### config.mk
export PLATFORM = ihp-sg13g2
export DESIGN_NAME = am_envelope_decim_flat
export DESIGN_NICKNAME = d
export VERILOG_FILES = /design/src/rtl/am_envelope_decim_if.sv /design/src/rtl/am_envelope_decim.sv /design/src/flat_wrapper.sv
export SDC_FILE = /design/constraint.sdc
export NUM_CORES = 1
export LEC_CHECK = 0
export CORE_MARGIN = 30
export CORE_UTILIZATION = 64
export CTS_CLUSTER_DIAMETER = 50
export DETAILED_ROUTE_END_ITERATION = 10
export DONT_BUFFER_PORTS = 1
export GPL_TIMING_DRIVEN = 0
export HOLD_SLACK_MARGIN = 0.12
export PLACE_DENSITY = 0.82
export SLEW_MARGIN = 20
export SYNTH_ARGS = -nofsm -noshare
export SYNTH_HDL_FRONTEND = slang
export SYNTH_SLANG_ARGS = --single-unit
### constraint.sdc
create_clock -name clk -period 2.9 [get_ports clk]
set_input_delay 0.435 -clock clk [delete_from_list [all_inputs] [get_ports clk]]
set_output_delay 0.435 -clock clk [all_outputs]
set_load 0.02 [all_outputs]
### src/rtl/am_envelope_decim_if.sv
//------------------------------------------------------------------------------
// am_envelope_decim_if
//
// Purpose:
//   Bundles the sample input and the audio/telemetry outputs of the AM
//   envelope detector/decimator. It carries no clock or reset; those stay
//   plain ports on the design.
//
// Signals:
//   if_filt_in   signed 8-bit IF filter output sample
//   sample_en    qualifier; if_filt_in is consumed only while high
//   audio_out    signed DC-removed envelope, held between strobes
//   audio_valid  one-clock strobe when audio_out updates
//   env_out      unsigned raw envelope of the last completed block
//   peak_out     max |sample| over the last completed block
//   overload     last completed block contained -128 or +127
//
// Modports:
//   master  sample source / audio sink (drives samples, observes outputs)
//   slave   the detector itself
//------------------------------------------------------------------------------
interface am_envelope_decim_if #(
    parameter int OUT_W = 10
);
    logic signed [7:0]       if_filt_in;
    logic                    sample_en;
    logic signed [OUT_W-1:0] audio_out;
    logic                    audio_valid;
    logic [OUT_W-1:0]        env_out;
    logic [6:0]              peak_out;
    logic                    overload;

    modport master (
        output if_filt_in,
        output sample_en,
        input  audio_out,
        input  audio_valid,
        input  env_out,
        input  peak_out,
        input  overload
    );

    modport slave (
        input  if_filt_in,
        input  sample_en,
        output audio_out,
        output audio_valid,
        output env_out,
        output peak_out,
        output overload
    );
endinterface

### src/rtl/am_envelope_decim.sv
//------------------------------------------------------------------------------
// am_envelope_decim
//
// Purpose:
//   AM envelope detector and decimator fed by the 455 kHz IF filter.
//   Every enabled clock one signed 8-bit sample is full-wave rectified and
//   summed into a boxcar integrator over N = 2**DECIM_LOG2 samples. At the
//   end of each block the top OUT_W bits of the sum form the raw envelope,
//   which then passes through a single-pole DC tracker so that the carrier
//   level is removed and only the audio modulation remains. Per-block peak
//   and overload flags are published for gain/AGC telemetry.
//
// Parameters:
//   DECIM_LOG2  log2 of the decimation ratio (N >= 2 so the output stage can
//               never be overrun by the next block)
//   OUT_W       envelope/audio width, 2 <= OUT_W <= 7+DECIM_LOG2
//   DC_SHIFT    DC tracker pole: dc_acc += env - (dc_acc >> DC_SHIFT)
//
// Ports:
//   clk   system clock, same domain as the IF filter
//   RSTb  asynchronous reset, active low; clears every register and output
//   bus   am_envelope_decim_if.slave (samples in, audio/telemetry out)
//
// Timing:
//   edge T   : terminal sample of a block accepted; env_out, peak_out and
//              overload take the block values
//   edge T+1 : output stage runs; audio_out updates with audio_valid high
//              for exactly one clock
//------------------------------------------------------------------------------
module am_envelope_decim #(
    parameter int DECIM_LOG2 = 8,
    parameter int OUT_W      = 10,
    parameter int DC_SHIFT   = 6
) (
    input  logic                clk,
    input  logic                RSTb,
    am_envelope_decim_if.slave  bus
);

    localparam int ACC_W = 7 + DECIM_LOG2;
    localparam int DC_W  = OUT_W + DC_SHIFT;

    localparam logic [DECIM_LOG2-1:0] CNT_LAST = '1;
    localparam logic [DECIM_LOG2-1:0] CNT_ONE  = {{(DECIM_LOG2-1){1'b0}}, 1'b1};

    localparam logic signed [OUT_W-1:0] AUDIO_MAX = {1'b0, {(OUT_W-1){1'b1}}};
    localparam logic signed [OUT_W-1:0] AUDIO_MIN = {1'b1, {(OUT_W-1){1'b0}}};

    //--------------------------------------------------------------------------
    // Rectifier
    //--------------------------------------------------------------------------
    logic [7:0] in_raw;
    logic [6:0] neg_lo;
    logic [6:0] mag;
    logic       ovl_hit;

    assign in_raw = bus.if_filt_in;
    // Low 7 bits of the two's-complement negation; only -128 needs the top
    // bit, and that case saturates instead.
    assign neg_lo = ~in_raw[6:0] + 7'd1;

    always_comb begin
        mag = in_raw[6:0];
        if (in_raw[7]) begin
            if (in_raw == 8'h80) begin
                mag = 7'd127;
            end else begin
                mag = neg_lo;
            end
        end
    end

    assign ovl_hit = (in_raw == 8'h80) || (in_raw == 8'h7F);

    //--------------------------------------------------------------------------
    // Block integrator and block telemetry
    //--------------------------------------------------------------------------
    logic [DECIM_LOG2-1:0] cnt;
    logic [ACC_W-1:0]      acc;
    logic [ACC_W-1:0]      sum;
    logic [6:0]            blk_peak;
    logic [6:0]            peak_next;
    logic                  blk_ovl;
    logic                  ovl_next;
    logic                  last_smp;
    logic [OUT_W-1:0]      env_new;

    logic [OUT_W-1:0]      env_r;
    logic [OUT_W-1:0]      env_q;
    logic [6:0]            peak_q;
    logic                  ovl_q;
    logic                  stage_v;

    // N*127 < 2**ACC_W, so the block sum never wraps.
    assign sum       = acc + {{DECIM_LOG2{1'b0}}, mag};
    assign env_new   = sum[ACC_W-1 -: OUT_W];
    assign peak_next = (mag > blk_peak) ? mag : blk_peak;
    assign ovl_next  = blk_ovl | ovl_hit;
    assign last_smp  = bus.sample_en && (cnt == CNT_LAST);

    always_ff @(posedge clk or negedge RSTb) begin
        if (!RSTb) begin
            cnt      <= '0;
            acc      <= '0;
            blk_peak <= '0;
            blk_ovl  <= 1'b0;
            env_r    <= '0;
            env_q    <= '0;
            peak_q   <= '0;
            ovl_q    <= 1'b0;
        end else if (bus.sample_en) begin
            if (cnt == CNT_LAST) begin
                // The terminal sample is folded into the published block
                // values, and the next block starts from zero on the
                // following enabled sample.
                cnt      <= '0;
                acc      <= '0;
                blk_peak <= '0;
                blk_ovl  <= 1'b0;
                env_r    <= env_new;
                env_q    <= env_new;
                peak_q   <= peak_next;
                ovl_q    <= ovl_next;
            end else begin
                cnt      <= cnt + CNT_ONE;
                acc      <= sum;
                blk_peak <= peak_next;
                blk_ovl  <= ovl_next;
            end
        end
    end

    // The output stage runs independently of sample_en so a stalled sample
    // stream cannot delay a finished block.
    always_ff @(posedge clk or negedge RSTb) begin
        if (!RSTb) begin
            stage_v <= 1'b0;
        end else begin
            stage_v <= last_smp;
        end
    end

    //--------------------------------------------------------------------------
    // DC tracker and audio output
    //--------------------------------------------------------------------------
    logic [DC_W-1:0]          dc_acc;
    logic [OUT_W-1:0]         dc_est;
    logic [DC_W-1:0]          dc_next;
    logic signed [OUT_W:0]    diff;
    logic signed [OUT_W-1:0]  diff_sat;
    logic signed [OUT_W-1:0]  audio_r;
    logic                     valid_r;

    assign dc_est = dc_acc[DC_W-1:DC_SHIFT];

    // dc_acc settles at env << DC_SHIFT, so the true result always fits in
    // DC_W bits and modular arithmetic at that width is exact.
    assign dc_next = dc_acc
                   + {{DC_SHIFT{1'b0}}, env_r}
                   - {{DC_SHIFT{1'b0}}, dc_est};

    // Both operands are unsigned OUT_W, so one extra bit holds any difference.
    assign diff = $signed({1'b0, env_r}) - $signed({1'b0, dc_est});

    always_comb begin
        diff_sat = diff[OUT_W-1:0];
        if (diff[OUT_W] != diff[OUT_W-1]) begin
            diff_sat = diff[OUT_W] ? AUDIO_MIN : AUDIO_MAX;
        end
    end

    always_ff @(posedge clk or negedge RSTb) begin
        if (!RSTb) begin
            dc_acc  <= '0;
            audio_r <= '0;
            valid_r <= 1'b0;
        end else begin
            valid_r <= stage_v;
            if (stage_v) begin
                audio_r <= diff_sat;
                dc_acc  <= dc_next;
            end
        end
    end

    assign bus.audio_out   = audio_r;
    assign bus.audio_valid = valid_r;
    assign bus.env_out     = env_q;
    assign bus.peak_out    = peak_q;
    assign bus.overload    = ovl_q;

endmodule
### src/flat_wrapper.sv
// flat-port wrapper written by rule: the top's interface ports become plain ports
module am_envelope_decim_flat 
#(
    parameter int DECIM_LOG2 = 8,
    parameter int OUT_W      = 10,
    parameter int DC_SHIFT   = 6
)
  (clk, RSTb, bus_if_filt_in, bus_sample_en, bus_audio_out, bus_audio_valid, bus_env_out, bus_peak_out, bus_overload);
  am_envelope_decim_if #(.OUT_W(OUT_W)) bus_i ();
  input  logic clk;
  input  logic RSTb;
  input wire logic [$bits(bus_i.if_filt_in)-1:0] bus_if_filt_in;
  input wire logic [$bits(bus_i.sample_en)-1:0] bus_sample_en;
  output wire logic [$bits(bus_i.audio_out)-1:0] bus_audio_out;
  output wire logic [$bits(bus_i.audio_valid)-1:0] bus_audio_valid;
  output wire logic [$bits(bus_i.env_out)-1:0] bus_env_out;
  output wire logic [$bits(bus_i.peak_out)-1:0] bus_peak_out;
  output wire logic [$bits(bus_i.overload)-1:0] bus_overload;
  assign bus_i.if_filt_in = bus_if_filt_in;
  assign bus_i.sample_en = bus_sample_en;
  assign bus_audio_out = bus_i.audio_out;
  assign bus_audio_valid = bus_i.audio_valid;
  assign bus_env_out = bus_i.env_out;
  assign bus_peak_out = bus_i.peak_out;
  assign bus_overload = bus_i.overload;
  am_envelope_decim #(.DECIM_LOG2(DECIM_LOG2), .OUT_W(OUT_W), .DC_SHIFT(DC_SHIFT)) u_core (.clk(clk), .RSTb(RSTb), .bus(bus_i));
endmodule
==> impl_metrics.xml, run 1 <==
<?xml version="1.0" encoding="UTF-8"?>
<metrics>
  <group name="power_and_ir_drop">
    <metric name="worst_ir_drop_vdd" unit="V">0.008065</metric>
    <metric name="internal_power" unit="mW">2.380</metric>
    <metric name="cellLeakagePower" unit="nW">344.5</metric>
    <metric name="net_switching_fraction_of_the_power" unit="">0.2143</metric>
    <metric name="power.share.sequential" unit="">0.576</metric>
    <metric name="clockPowerShare" unit="">0.232</metric>
    <metric name="cellPowerDensity" unit="nW/µm²">290.8</metric>
    <metric name="power_switching" unit="mW">0.6493</metric>
    <metric name="share_comb_of_total_power" unit="">0.192</metric>
  </group>
  <group name="global_route">
    <metric name="number_of_antenna_violations_at_the_first_check_in_global_routing" unit="">0</metric>
    <metric name="global_route.usage.total" unit="">0.07485</metric>
    <metric name="grt_pass1_vias" unit="">4723</metric>
    <metric name="grt_pass1_wl" unit="µm">29710</metric>
    <metric name="grt_remaining_overflow" unit="">0</metric>
    <metric name="grt_start_max_net_pins" unit="">78</metric>
  </group>
  <group name="route">
    <metric name="drc_violations_left" unit="">0</metric>
    <metric name="drt_pass1_iterations" unit="">4</metric>
    <metric name="drtAntennaViolNets" unit="">0</metric>
    <metric name="detail_route.vias_per_cell" unit="">6.692</metric>
    <metric name="routed-via-count" unit="">4845</metric>
    <metric name="first_iter_violations" unit="">283</metric>
    <metric name="totalWireLength" unit="µm">18530</metric>
    <metric name="routed_wire_length_per_instance" unit="µm">25.60</metric>
  </group>
  <group name="placed_design">
    <metric name="port_buffers" unit="">0</metric>
    <metric name="weighted_congestion_at_the_end_of_routability_driven_global_placement" unit="">0.5134</metric>
    <metric name="hpwl" unit="µm">14340</metric>
    <metric name="dpl_worst_slack" unit="ps">237.0</metric>
  </group>
  <group name="worst_setup_path">
    <metric name="crit_path_cell_trace" unit="">buf_2, buf_1, xor2_1, xnor2_1, a21oi_1, nor2b_1, a221oi_1, buf_4, buf_1, o21ai_1, nand3_1, buf_1, a22oi_1, nand2_1, and4_1, a22oi_1, xnor2_1</metric>
    <metric name="rr_startpoint" unit="">u_core.dc_acc[10]$_DFFE_PN0P_</metric>
    <metric name="timing.critical_path.slowest_stage_cell" unit="">sg13g2_xor2_1</metric>
    <metric name="crit_end" unit="">u_core.dc_acc[13]$_DFFE_PN0P_</metric>
    <metric name="crit_required" unit="ps">3110</metric>
    <metric name="timing.setup.critical_path_class" unit="">reg2reg</metric>
    <metric name="critPathBufInv" unit="">5</metric>
    <metric name="worst-r2r-cell-count" unit="">17</metric>
    <metric name="r2r_setup_slack" unit="ps">290</metric>
    <metric name="reg2reg_to" unit="">u_core.dc_acc[13]$_DFFE_PN0P_</metric>
    <metric name="critical_path.startpoint" unit="">u_core.dc_acc[10]$_DFFE_PN0P_</metric>
    <metric name="endpoint_kind" unit="">register</metric>
    <metric name="timing.critical_path.from_type" unit="">register</metric>
    <metric name="worst-path-max-fanout" unit="">8</metric>
    <metric name="cp.depth" unit="">17</metric>
    <metric name="crit_arrival" unit="ps">2820</metric>
    <metric name="max_stage_delay" unit="ps">260</metric>
    <metric name="worst_path_most_repeated_cell" unit="">sg13g2_buf_1</metric>
    <metric name="dominant_delay_contributor_by_cell_family_on_the_critical_path" unit="">buffers and inverters</metric>
  </group>
  <group name="logic_synthesis">
    <metric name="synth.lib_cells_used.distinct" unit="">37</metric>
    <metric name="syn-num-nets" unit="">686</metric>
    <metric name="netlist_area" unit="µm²">9801</metric>
    <metric name="ys_top_cells_by_area" unit="">sg13g2_dfrbpq_1, sg13g2_xnor2_1, sg13g2_o21ai_1</metric>
    <metric name="synth.yosys.seq_area_share" unit="">0.3849</metric>
    <metric name="total_of_flip_flops_plus_latches_after_synthesis" unit="">77</metric>
    <metric name="synthesis.yosys.warnings" unit="">1</metric>
    <metric name="synth_area_leader_cell" unit="">sg13g2_dfrbpq_1</metric>
    <metric name="yosysTopAreaCellShare" unit="">0.3849</metric>
    <metric name="synth_area_per_cell" unit="µm²">14.52</metric>
    <metric name="synth_cells" unit="">675</metric>
  </group>
  <group name="die">
    <metric name="floorplan.io_pins" unit="">40</metric>
    <metric name="core-area" unit="µm²">14920</metric>
    <metric name="die_width" unit="µm">183.8</metric>
    <metric name="die_height" unit="µm">183.8</metric>
    <metric name="num_rows" unit="">32</metric>
    <metric name="floorplan.initialDensity" unit="">0.6569</metric>
    <metric name="area_enclosed_by_the_die_boundary" unit="µm²">33760</metric>
    <metric name="n_tap_cell" unit="">0</metric>
  </group>
  <group name="layout">
    <metric name="multiInputGateArea" unit="µm²">5211</metric>
    <metric name="num-fill-cells" unit="">701</metric>
    <metric name="seqCellArea" unit="µm²">3772</metric>
    <metric name="num_antenna_cells" unit="">0</metric>
    <metric name="final_common_cell" unit="">sg13g2_o21ai_1</metric>
    <metric name="final_nets" unit="">734</metric>
    <metric name="most_frequent_cells_in_the_layout" unit="">sg13g2_o21ai_1, sg13g2_dfrbpq_1, sg13g2_buf_1</metric>
    <metric name="post_route_cells_drive_above_1_share" unit="">0.06492</metric>
    <metric name="syn_to_final_growth" unit="%">6.312</metric>
  </group>
  <group name="job">
    <metric name="maxCapViolations" unit="">0</metric>
  </group>
  <group name="outcome">
    <metric name="violated_checks" unit="">fanout limit</metric>
    <metric name="outcome" unit="">complete, but fails checks</metric>
  </group>
  <group name="clock_network">
    <metric name="clock_latency" unit="ps">340</metric>
    <metric name="tritoncts" unit="">built</metric>
    <metric name="ctsHoldBuffers" unit="">0</metric>
    <metric name="cts-buffers-inserted" unit="">17</metric>
    <metric name="cts_sinks" unit="">77</metric>
    <metric name="cts-root-to-sink-buffers" unit="">2</metric>
    <metric name="clockRootBuffer" unit="">sg13g2_buf_4</metric>
    <metric name="cts_max_level" unit="">4</metric>
    <metric name="post-cts-setup-buffer-count" unit="">0</metric>
    <metric name="cts.reportedPaths.clkPinSlew" unit="ps">40</metric>
    <metric name="cts.repair.resized" unit="">0</metric>
  </group>
  <group name="sta">
    <metric name="worst_slew_pin_slew" unit="ps">324.5</metric>
    <metric name="timing.final.max_slew_violations" unit="">0</metric>
    <metric name="worst_slack" unit="ps">290.4</metric>
    <metric name="clock_skew" unit="ps">3.783</metric>
    <metric name="drv_fanout" unit="">1</metric>
    <metric name="final.min_clock_period" unit="ps">2610</metric>
    <metric name="timing.slew.headroom" unit="">0.8706</metric>
    <metric name="finalHoldViolCount" unit="">0</metric>
    <metric name="final-setup-viol-count" unit="">0</metric>
    <metric name="setup_repair_after_global_routing_missed_its_margin" unit="">false</metric>
    <metric name="fmax" unit="GHz">0.3832</metric>
    <metric name="finalSetupTns" unit="ps">0</metric>
    <metric name="layout_worst_path_cycle_share" unit="">0.8999</metric>
  </group>
  <group name="min_path">
    <metric name="hold_class" unit="">in2async</metric>
  </group>
</metrics>
-- per-stage QoR --
| step | util | std cells | area, µm² | hold slack (ps) | power [mW] |
|---|---|---|---|---|---|
| finish | 0.6983 | 724 | 10420 | 202.6 | 3.030 |
| floorplan | - | 675 | 9801 | 191.1 | 2.222 |
| CTS | 0.6983 | 724 | 10420 | 208.3 | 3.038 |
| global route | 0.6983 | 724 | 10420 | 196.2 | 3.151 |
| detailed placement | 0.6710 | 704 | 10010 | 203.7 | 2.334 |
| global placement | 0.6569 | 675 | 9801 | 194.9 | 2.297 |
-- synth_stat cells (all sizes together) --
master	n
and3	7
nor3	18
dfrbpq	77
nand3	19
nand2b	18
xor2	23
nand2	61
xnor2	54
or2	14
a22oi	21
or3	6
a21oi	39
nand3b	2
a21o	19
a221oi	9
and2	13
or4	3
nor4	1
o21ai	84
mux2	14
nand4	5
inv	41
buf	53
nor2b	17
nor2	52
and4	5
-- registers in the layout, summed over array words and instances (netlist names) --
name and cells:
u_core.dc_acc 16, u_core.acc 15, u_core.bus.audio_out 10, u_core.env_r 10
u_core.cnt 8, u_core.blk_peak 7, u_core.bus.peak_out 7, u_core.blk_ovl 1
u_core.bus.audio_valid 1, u_core.bus.overload 1, u_core.stage_v 1
-- worst register-to-register path, stage by stage, from the launching register on --
cell and delay, ps:
sg13g2_dfrbpq_1 170, sg13g2_buf_2 70, sg13g2_buf_1 180, sg13g2_xor2_1 260
sg13g2_xnor2_1 220, sg13g2_a21oi_1 100, sg13g2_nor2b_1 80, sg13g2_a221oi_1 150
sg13g2_buf_4 160, sg13g2_buf_1 160, sg13g2_o21ai_1 90, sg13g2_nand3_1 60
sg13g2_buf_1 140, sg13g2_a22oi_1 100, sg13g2_nand2_1 120, sg13g2_and4_1 210
sg13g2_a22oi_1 90, sg13g2_xnor2_1 120
-- routing by layer --
metal	track usage	wire length, µm	up-vias
Metal1	-	-	2435
Metal2	0.2027	10300	2202
Metal3	0.1021	7057	204
Metal4	0.006315	1173	4
Metal5	0	5	-
-- power by group through the flow --
| stage | sequential [mW] | combinational, mW | clock (mW) |
|---|---|---|---|
| 2_1_floorplan | 1.74 | 0.485 | 0 |
| 3_3_place_gp | 1.75 | 0.547 | 0 |
| 3_5_place_dp | 1.76 | 0.576 | 0 |
| 4_1_cts | 1.74 | 0.580 | 0.714 |
| 5_1_grt | 1.76 | 0.641 | 0.752 |
| 6_report | 1.75 | 0.581 | 0.703 |
-- worst min-delay path by stage --
stage / slack (ps) / cells after the start / to
4_1_cts: 210 / 0 / u_core.bus.audio_valid$_DFF_PN0_
3_3_place_gp: 190 / 0 / u_core.bus.audio_valid$_DFF_PN0_
3_5_place_dp: 200 / 0 / u_core.bus.audio_valid$_DFF_PN0_
6_report: 200 / 0 / u_core.cnt[4]$_DFFE_PN0P_
2_1_floorplan: 190 / 0 / u_core.bus.audio_valid$_DFF_PN0_
5_1_grt: 200 / 0 / u_core.cnt[4]$_DFFE_PN0P_
-- cells by family after synthesis --
family          synth area share
mux                      0.02610
compound gates            0.1751
xor+xnor                  0.1140
buf+inv                  0.08349
simple gates              0.2164
flops                     0.3849
-- cell type report --
| type | count | share of cell area |
|---|---|---|
| inverters | 41 | 0.02142 |
| flip-flops and latches | 77 | 0.3620 |
| clock inverters | 3 | 0.001567 |
| clock buffers | 17 | 0.03761 |
| repair buffers | 29 | 0.02020 |
| plain buffers | 53 | 0.05711 |
| multi-input cells | 504 | 0.5001 |
No activity file was read; power rests on OpenSTA's default activity.
==> run 2, diff against run 1 <==
Settings changed: PLACE_DENSITY 0.82 to 0.9.
==> impl_metrics.xml, run 2 (synthesized netlist as in run 1, its figures left out) <==
<?xml version="1.0" encoding="UTF-8"?>
<metrics>
  <group name="power_and_ir_drop">
    <metric name="cellPowerDensity" unit="nW/µm²">290.9</metric>
    <metric name="worst_ir_drop_vdd" unit="V">0.007599</metric>
    <metric name="cellLeakagePower" unit="nW">348.4</metric>
    <metric name="design_power" unit="mW">3.031</metric>
  </group>
  <group name="route">
    <metric name="totalWireLength" unit="µm">18420</metric>
    <metric name="routedLengthmetal2" unit="µm">10160</metric>
    <metric name="metal3RoutedLength" unit="µm">6959</metric>
    <metric name="metal4_length" unit="µm">1300</metric>
    <metric name="drtAntennaViolNets" unit="">0</metric>
    <metric name="drc_violations_left" unit="">0</metric>
    <metric name="first_iter_violations" unit="">352</metric>
    <metric name="detail_route.vias_per_cell" unit="">6.804</metric>
    <metric name="drt_pass1_iterations" unit="">5</metric>
    <metric name="routed_wire_length_per_instance" unit="µm">25.44</metric>
    <metric name="routed-via-count" unit="">4926</metric>
  </group>
  <group name="sta">
    <metric name="timing.final.max_slew_violations" unit="">0</metric>
    <metric name="fmax" unit="GHz">0.3744</metric>
    <metric name="clock_skew" unit="ps">5.691</metric>
    <metric name="worst_slew_pin_slew" unit="ps">314.5</metric>
    <metric name="layout_worst_path_cycle_share" unit="">0.9211</metric>
    <metric name="finalHoldViolCount" unit="">0</metric>
    <metric name="final-setup-viol-count" unit="">0</metric>
    <metric name="drv_fanout" unit="">1</metric>
    <metric name="worst_slack" unit="ps">228.9</metric>
    <metric name="final.min_clock_period" unit="ps">2671</metric>
    <metric name="timing.slew.headroom" unit="">0.8746</metric>
    <metric name="finalSetupTns" unit="ps">0</metric>
    <metric name="setup_repair_after_global_routing_missed_its_margin" unit="">false</metric>
  </group>
  <group name="layout">
    <metric name="largest_reg_flops" unit="">16</metric>
    <metric name="syn_to_final_growth" unit="%">6.312</metric>
    <metric name="post_route_cells_drive_above_1_share" unit="">0.06492</metric>
    <metric name="final_nets" unit="">734</metric>
    <metric name="largest_registers" unit="">u_core.dc_acc: 16 flops, u_core.acc: 15 flops</metric>
    <metric name="num_antenna_cells" unit="">0</metric>
    <metric name="fin_cells" unit="">724</metric>
    <metric name="postLayoutCoreUtil" unit="">0.6983</metric>
    <metric name="largest-register" unit="">u_core.dc_acc</metric>
    <metric name="most_frequent_cells_in_the_layout" unit="">sg13g2_o21ai_1, sg13g2_dfrbpq_1, sg13g2_buf_1</metric>
    <metric name="final_common_cell" unit="">sg13g2_o21ai_1</metric>
  </group>
  <group name="placed_design">
    <metric name="hpwl" unit="µm">14210</metric>
    <metric name="dp.cells" unit="">704</metric>
    <metric name="weighted_congestion_at_the_end_of_routability_driven_global_placement" unit="">0.5172</metric>
    <metric name="dpl_worst_slack" unit="ps">227.0</metric>
    <metric name="port_buffers" unit="">0</metric>
  </group>
  <group name="global_route">
    <metric name="grt_remaining_overflow" unit="">0</metric>
    <metric name="grt_pass1_wl" unit="µm">29880</metric>
    <metric name="grt_start_max_net_pins" unit="">78</metric>
    <metric name="global_route.usage.total" unit="">0.07485</metric>
    <metric name="grt_pass1_vias" unit="">4683</metric>
    <metric name="number_of_antenna_violations_at_the_first_check_in_global_routing" unit="">0</metric>
  </group>
  <group name="die">
    <metric name="die_width" unit="µm">183.8</metric>
    <metric name="n_tap_cell" unit="">0</metric>
    <metric name="floorplan.initialDensity" unit="">0.6569</metric>
    <metric name="floorplan.io_pins" unit="">40</metric>
    <metric name="area_enclosed_by_the_die_boundary" unit="µm²">33760</metric>
    <metric name="num_rows" unit="">32</metric>
    <metric name="core-area" unit="µm²">14920</metric>
    <metric name="die_height" unit="µm">183.8</metric>
  </group>
  <group name="worst_setup_path">
    <metric name="worst-r2r-cell-count" unit="">17</metric>
    <metric name="endpoint_kind" unit="">register</metric>
    <metric name="timing.setup.critical_path_class" unit="">reg2reg</metric>
    <metric name="worst-path-max-fanout" unit="">8</metric>
    <metric name="crit_arrival" unit="ps">2880</metric>
    <metric name="crit_required" unit="ps">3110</metric>
    <metric name="reg2reg_to" unit="">u_core.dc_acc[14]$_DFFE_PN0P_</metric>
    <metric name="r2r_setup_slack" unit="ps">230</metric>
    <metric name="rr_startpoint" unit="">u_core.dc_acc[6]$_DFFE_PN0P_</metric>
    <metric name="timing.critical_path.from_type" unit="">register</metric>
  </group>
  <group name="clock_network">
    <metric name="post-cts-setup-buffer-count" unit="">0</metric>
    <metric name="cts.reportedPaths.clkPinSlew" unit="ps">30</metric>
    <metric name="clock_latency" unit="ps">340</metric>
    <metric name="tritoncts" unit="">built</metric>
    <metric name="cts_max_level" unit="">4</metric>
    <metric name="cts_sinks" unit="">77</metric>
    <metric name="cts-buffers-inserted" unit="">17</metric>
    <metric name="cts.repair.resized" unit="">0</metric>
    <metric name="clockRootBuffer" unit="">sg13g2_buf_4</metric>
    <metric name="cts-root-to-sink-buffers" unit="">2</metric>
    <metric name="ctsHoldBuffers" unit="">0</metric>
  </group>
  <group name="outcome">
    <metric name="violated_checks" unit="">fanout limit</metric>
    <metric name="outcome" unit="">complete, but fails checks</metric>
  </group>
  <group name="job">
    <metric name="maxCapViolations" unit="">0</metric>
  </group>
  <group name="min_path">
    <metric name="hold_class" unit="">in2async</metric>
  </group>
</metrics>
==> run 2: cell type report <==
| class | count | area [µm²] |
|---|---|---|
| multi-input combinational | 504 | 5211 |
| fill | 681 | 4502 |
| sequential | 77 | 3772 |
| buffer | 53 | 595.1 |
| clock buffer | 17 | 391.9 |
| inverter | 41 | 223.2 |
| timing repair buffer | 29 | 210.5 |
| clock inverter | 3 | 16.33 |
==> run 2: worst max path at each step <==
stage	startpoint	endpoint	slack (ps)
CTS	u_core.dc_acc[10]$_DFFE_PN0P_	u_core.dc_acc[14]$_DFFE_PN0P_	250
global route	u_core.dc_acc[7]$_DFFE_PN0P_	u_core.dc_acc[14]$_DFFE_PN0P_	10
floorplan	bus_if_filt_in[0]	u_core.acc[10]$_DFFE_PN0P_	560
detailed placement	bus_if_filt_in[0]	u_core.bus.peak_out[4]$_DFFE_PN0P_	230
global placement	bus_if_filt_in[0]	u_core.env_r[5]$_DFFE_PN0P_	340
finish	u_core.dc_acc[6]$_DFFE_PN0P_	u_core.dc_acc[14]$_DFFE_PN0P_	230
==> run 2: metal layers <==
metal	GRT usage	up-vias	share of wire
Metal4	0.001579	0	0.071
Metal1	-	2443	-
Metal3	0.09791	239	0.38
Metal5	0	-	0
Metal2	0.2129	2244	0.55
==> run 2: critical path, cell delays in order, from the launching register on <==
cell and delay [ps]:
sg13g2_dfrbpq_1 220, sg13g2_buf_1 150, sg13g2_buf_1 220, sg13g2_nand3b_1 140, sg13g2_a21oi_1 50, sg13g2_or2_1 130, sg13g2_a21oi_1 110, sg13g2_a221oi_1 140
sg13g2_buf_4 110, sg13g2_buf_1 140, sg13g2_o21ai_1 120, sg13g2_nand3_1 140, sg13g2_buf_1 150, sg13g2_a22oi_1 110, sg13g2_nand2_1 180, sg13g2_nor2_1 200
sg13g2_a22oi_1 120, sg13g2_xnor2_1 110
==> run 2: power by group <==
| group | switching, mW | total, mW | internal [mW] |
|---|---|---|---|
| Sequential | 0.0861 | 1.75 | 1.66 |
| Clock | 0.288 | 0.707 | 0.419 |
| Combinational | 0.277 | 0.578 | 0.302 |
| Total | 0.650 | 3.03 | 2.38 |
==> run 2: metrics by stage <==
| step | instance area [µm²] | hold slack (ps) |
|---|---|---|
| after floorplan | 9801 | 191.1 |
| after global placement | 9801 | 196.9 |
| after detailed placement | 10010 | 196.5 |
| after CTS | 10420 | 205.9 |
| after global routing | 10420 | 215.6 |
| final | 10420 | 205.3 |
==> run 3, diff against run 2 <==
Settings changed: CORE_MARGIN 30 to unset.
==> impl_metrics.xml, run 3 (synthesized netlist as in run 1, its figures left out) <==
<?xml version="1.0" encoding="UTF-8"?>
<metrics>
  <group name="outcome">
    <metric name="outcome" unit="">complete, but fails checks</metric>
    <metric name="violated_checks" unit="">fanout limit</metric>
  </group>
  <group name="die">
    <metric name="area_enclosed_by_the_die_boundary" unit="µm²">25200</metric>
    <metric name="die_height" unit="µm">158.8</metric>
    <metric name="num_rows" unit="">32</metric>
    <metric name="n_tap_cell" unit="">0</metric>
    <metric name="core-area" unit="µm²">14920</metric>
    <metric name="floorplan.initialDensity" unit="">0.6569</metric>
    <metric name="floorplan.io_pins" unit="">40</metric>
    <metric name="die_width" unit="µm">158.8</metric>
  </group>
  <group name="global_route">
    <metric name="number_of_antenna_violations_at_the_first_check_in_global_routing" unit="">0</metric>
    <metric name="grt_remaining_overflow" unit="">0</metric>
    <metric name="grt_start_max_net_pins" unit="">78</metric>
    <metric name="global_route.usage.total" unit="">0.09848</metric>
    <metric name="grt_pass1_wl" unit="µm">29410</metric>
    <metric name="grt_pass1_vias" unit="">4569</metric>
  </group>
  <group name="sta">
    <metric name="timing.slew.headroom" unit="">0.8577</metric>
    <metric name="final.hold.worst_slack" unit="ps">199.6</metric>
    <metric name="final.min_clock_period" unit="ps">2670</metric>
    <metric name="final-setup-viol-count" unit="">0</metric>
    <metric name="timing.final.max_slew_violations" unit="">0</metric>
    <metric name="finalSetupTns" unit="ps">0</metric>
    <metric name="finalHoldViolCount" unit="">0</metric>
    <metric name="setup_repair_after_global_routing_missed_its_margin" unit="">false</metric>
    <metric name="layout_worst_path_cycle_share" unit="">0.9208</metric>
    <metric name="worst_slew_pin_slew" unit="ps">356.9</metric>
    <metric name="fmax" unit="GHz">0.3745</metric>
    <metric name="drv_fanout" unit="">1</metric>
    <metric name="clock_skew" unit="ps">9.475</metric>
  </group>
  <group name="power_and_ir_drop">
    <metric name="net_switching_fraction_of_the_power" unit="">0.2154</metric>
    <metric name="power_switching" unit="mW">0.6537</metric>
    <metric name="cellPowerDensity" unit="nW/µm²">291.2</metric>
    <metric name="internal_power" unit="mW">2.380</metric>
    <metric name="worst_ir_drop_vdd" unit="V">0.004626</metric>
    <metric name="share_comb_of_total_power" unit="">0.194</metric>
    <metric name="clockPowerShare" unit="">0.230</metric>
    <metric name="power.share.sequential" unit="">0.576</metric>
    <metric name="cellLeakagePower" unit="nW">346.8</metric>
  </group>
  <group name="layout">
    <metric name="post_route_cells_drive_above_1_share" unit="">0.06492</metric>
    <metric name="final_common_cell" unit="">sg13g2_o21ai_1</metric>
    <metric name="largest-register" unit="">u_core.dc_acc</metric>
    <metric name="largest_registers" unit="">u_core.dc_acc: 16 flops, u_core.acc: 15 flops</metric>
    <metric name="largest_reg_flops" unit="">16</metric>
    <metric name="post-route-cell-area" unit="µm²">10420</metric>
    <metric name="syn_to_final_growth" unit="%">6.312</metric>
    <metric name="num_antenna_cells" unit="">0</metric>
    <metric name="final_nets" unit="">734</metric>
    <metric name="most_frequent_cells_in_the_layout" unit="">sg13g2_o21ai_1, sg13g2_dfrbpq_1, sg13g2_buf_1</metric>
  </group>
  <group name="clock_network">
    <metric name="tritoncts" unit="">built</metric>
    <metric name="cts-root-to-sink-buffers" unit="">2</metric>
    <metric name="clock_latency" unit="ps">340</metric>
    <metric name="post-cts-setup-buffer-count" unit="">0</metric>
    <metric name="ctsHoldBuffers" unit="">0</metric>
    <metric name="cts.repair.resized" unit="">0</metric>
    <metric name="cts_sinks" unit="">77</metric>
    <metric name="clockRootBuffer" unit="">sg13g2_buf_4</metric>
    <metric name="cts.reportedPaths.clkPinSlew" unit="ps">30</metric>
    <metric name="cts_max_level" unit="">4</metric>
    <metric name="cts-buffers-inserted" unit="">17</metric>
  </group>
  <group name="route">
    <metric name="drt_pass1_iterations" unit="">5</metric>
    <metric name="routed_wire_length_per_instance" unit="µm">25.16</metric>
    <metric name="first_iter_violations" unit="">451</metric>
    <metric name="detail_route.vias_per_cell" unit="">6.769</metric>
    <metric name="totalWireLength" unit="µm">18220</metric>
    <metric name="drtAntennaViolNets" unit="">0</metric>
    <metric name="drc_violations_left" unit="">0</metric>
    <metric name="routed-via-count" unit="">4901</metric>
  </group>
  <group name="placed_design">
    <metric name="hpwl" unit="µm">13970</metric>
    <metric name="port_buffers" unit="">0</metric>
    <metric name="dpl-instance-area" unit="µm²">10010</metric>
    <metric name="weighted_congestion_at_the_end_of_routability_driven_global_placement" unit="">0.4996</metric>
  </group>
  <group name="min_path">
    <metric name="hold_class" unit="">in2async</metric>
  </group>
  <group name="worst_setup_path">
    <metric name="crit_required" unit="ps">3110</metric>
    <metric name="worst-path-max-fanout" unit="">8</metric>
    <metric name="worst-r2r-cell-count" unit="">16</metric>
    <metric name="crit_arrival" unit="ps">2880</metric>
    <metric name="endpoint_kind" unit="">register</metric>
    <metric name="timing.critical_path.from_type" unit="">register</metric>
    <metric name="timing.setup.critical_path_class" unit="">reg2reg</metric>
  </group>
  <group name="job">
    <metric name="maxCapViolations" unit="">0</metric>
  </group>
</metrics>
run 3: metal layers:
layer | up-vias | routed length (µm) | GRT usage
Metal1 | 2432 | - | -
Metal2 | 2248 | 9976 | 0.2855
Metal3 | 217 | 6758 | 0.1240
Metal4 | 4 | 1468 | 0.005350
Metal5 | - | 12 | 0
run 3: final timing paths:
check | slack (ps) | from | to
max in group asynchronous | 2640 | RSTb | u_core.dc_acc[4]$_DFFE_PN0P_
hold / removal | 200 | RSTb | u_core.acc[2]$_DFFE_PN0P_
setup reg to reg | 230 | u_core.dc_acc[10]$_DFFE_PN0P_ | u_core.dc_acc[12]$_DFFE_PN0P_
min in group clk | 200 | u_core.stage_v$_DFF_PN0_ | u_core.bus.audio_valid$_DFF_PN0_
setup / recovery | 230 | u_core.dc_acc[10]$_DFFE_PN0P_ | u_core.dc_acc[12]$_DFFE_PN0P_
hold reg to reg | 200 | u_core.stage_v$_DFF_PN0_ | u_core.bus.audio_valid$_DFF_PN0_
run 3: area by class of cell:
cell class | instances | area [µm²]
multi-input combinational | 504 | 5211
fill | 698 | 4502
sequential | 77 | 3772
buffer | 53 | 595.1
clock buffer | 17 | 391.9
inverter | 41 | 223.2
timing repair buffer | 29 | 210.5
clock inverter | 3 | 16.33
run 3: critical path, cell delays in order, from the launching register on:
cell,delay (ps)
sg13g2_dfrbpq_1,180
sg13g2_buf_2,80
sg13g2_buf_1,180
sg13g2_xor2_1,250
sg13g2_xnor2_1,210
sg13g2_a21oi_1,120
sg13g2_nor2b_1,120
sg13g2_a221oi_1,60
sg13g2_buf_4,110
sg13g2_buf_1,130
sg13g2_o21ai_1,120
sg13g2_nand3_1,230
sg13g2_a22oi_1,140
sg13g2_nand2_1,190
sg13g2_nor2_1,190
sg13g2_a21oi_1,130
sg13g2_xnor2_1,110
run 3: power groups by stage:
stage                     combinational [mW]  sequential [mW]  clock [mW]
after floorplan                        0.485             1.74           0
after global placement                 0.543             1.75           0
after detailed placement               0.579             1.76           0
after CTS                              0.583             1.75       0.709
after global routing                   0.649             1.76       0.751
final                                  0.588             1.75       0.699
run 3: per-stage QoR:
step                      total power [mW]  setup slack [ps]  std cells    util
after global routing                 3.160             23.33        724  0.6983
after floorplan                      2.222             564.4        675       -
after global placement               2.292             347.2        675  0.6569
final                                3.034             229.8        724  0.6983
after detailed placement             2.337             173.5        704  0.6710
after CTS                            3.037             290.0        724  0.6983
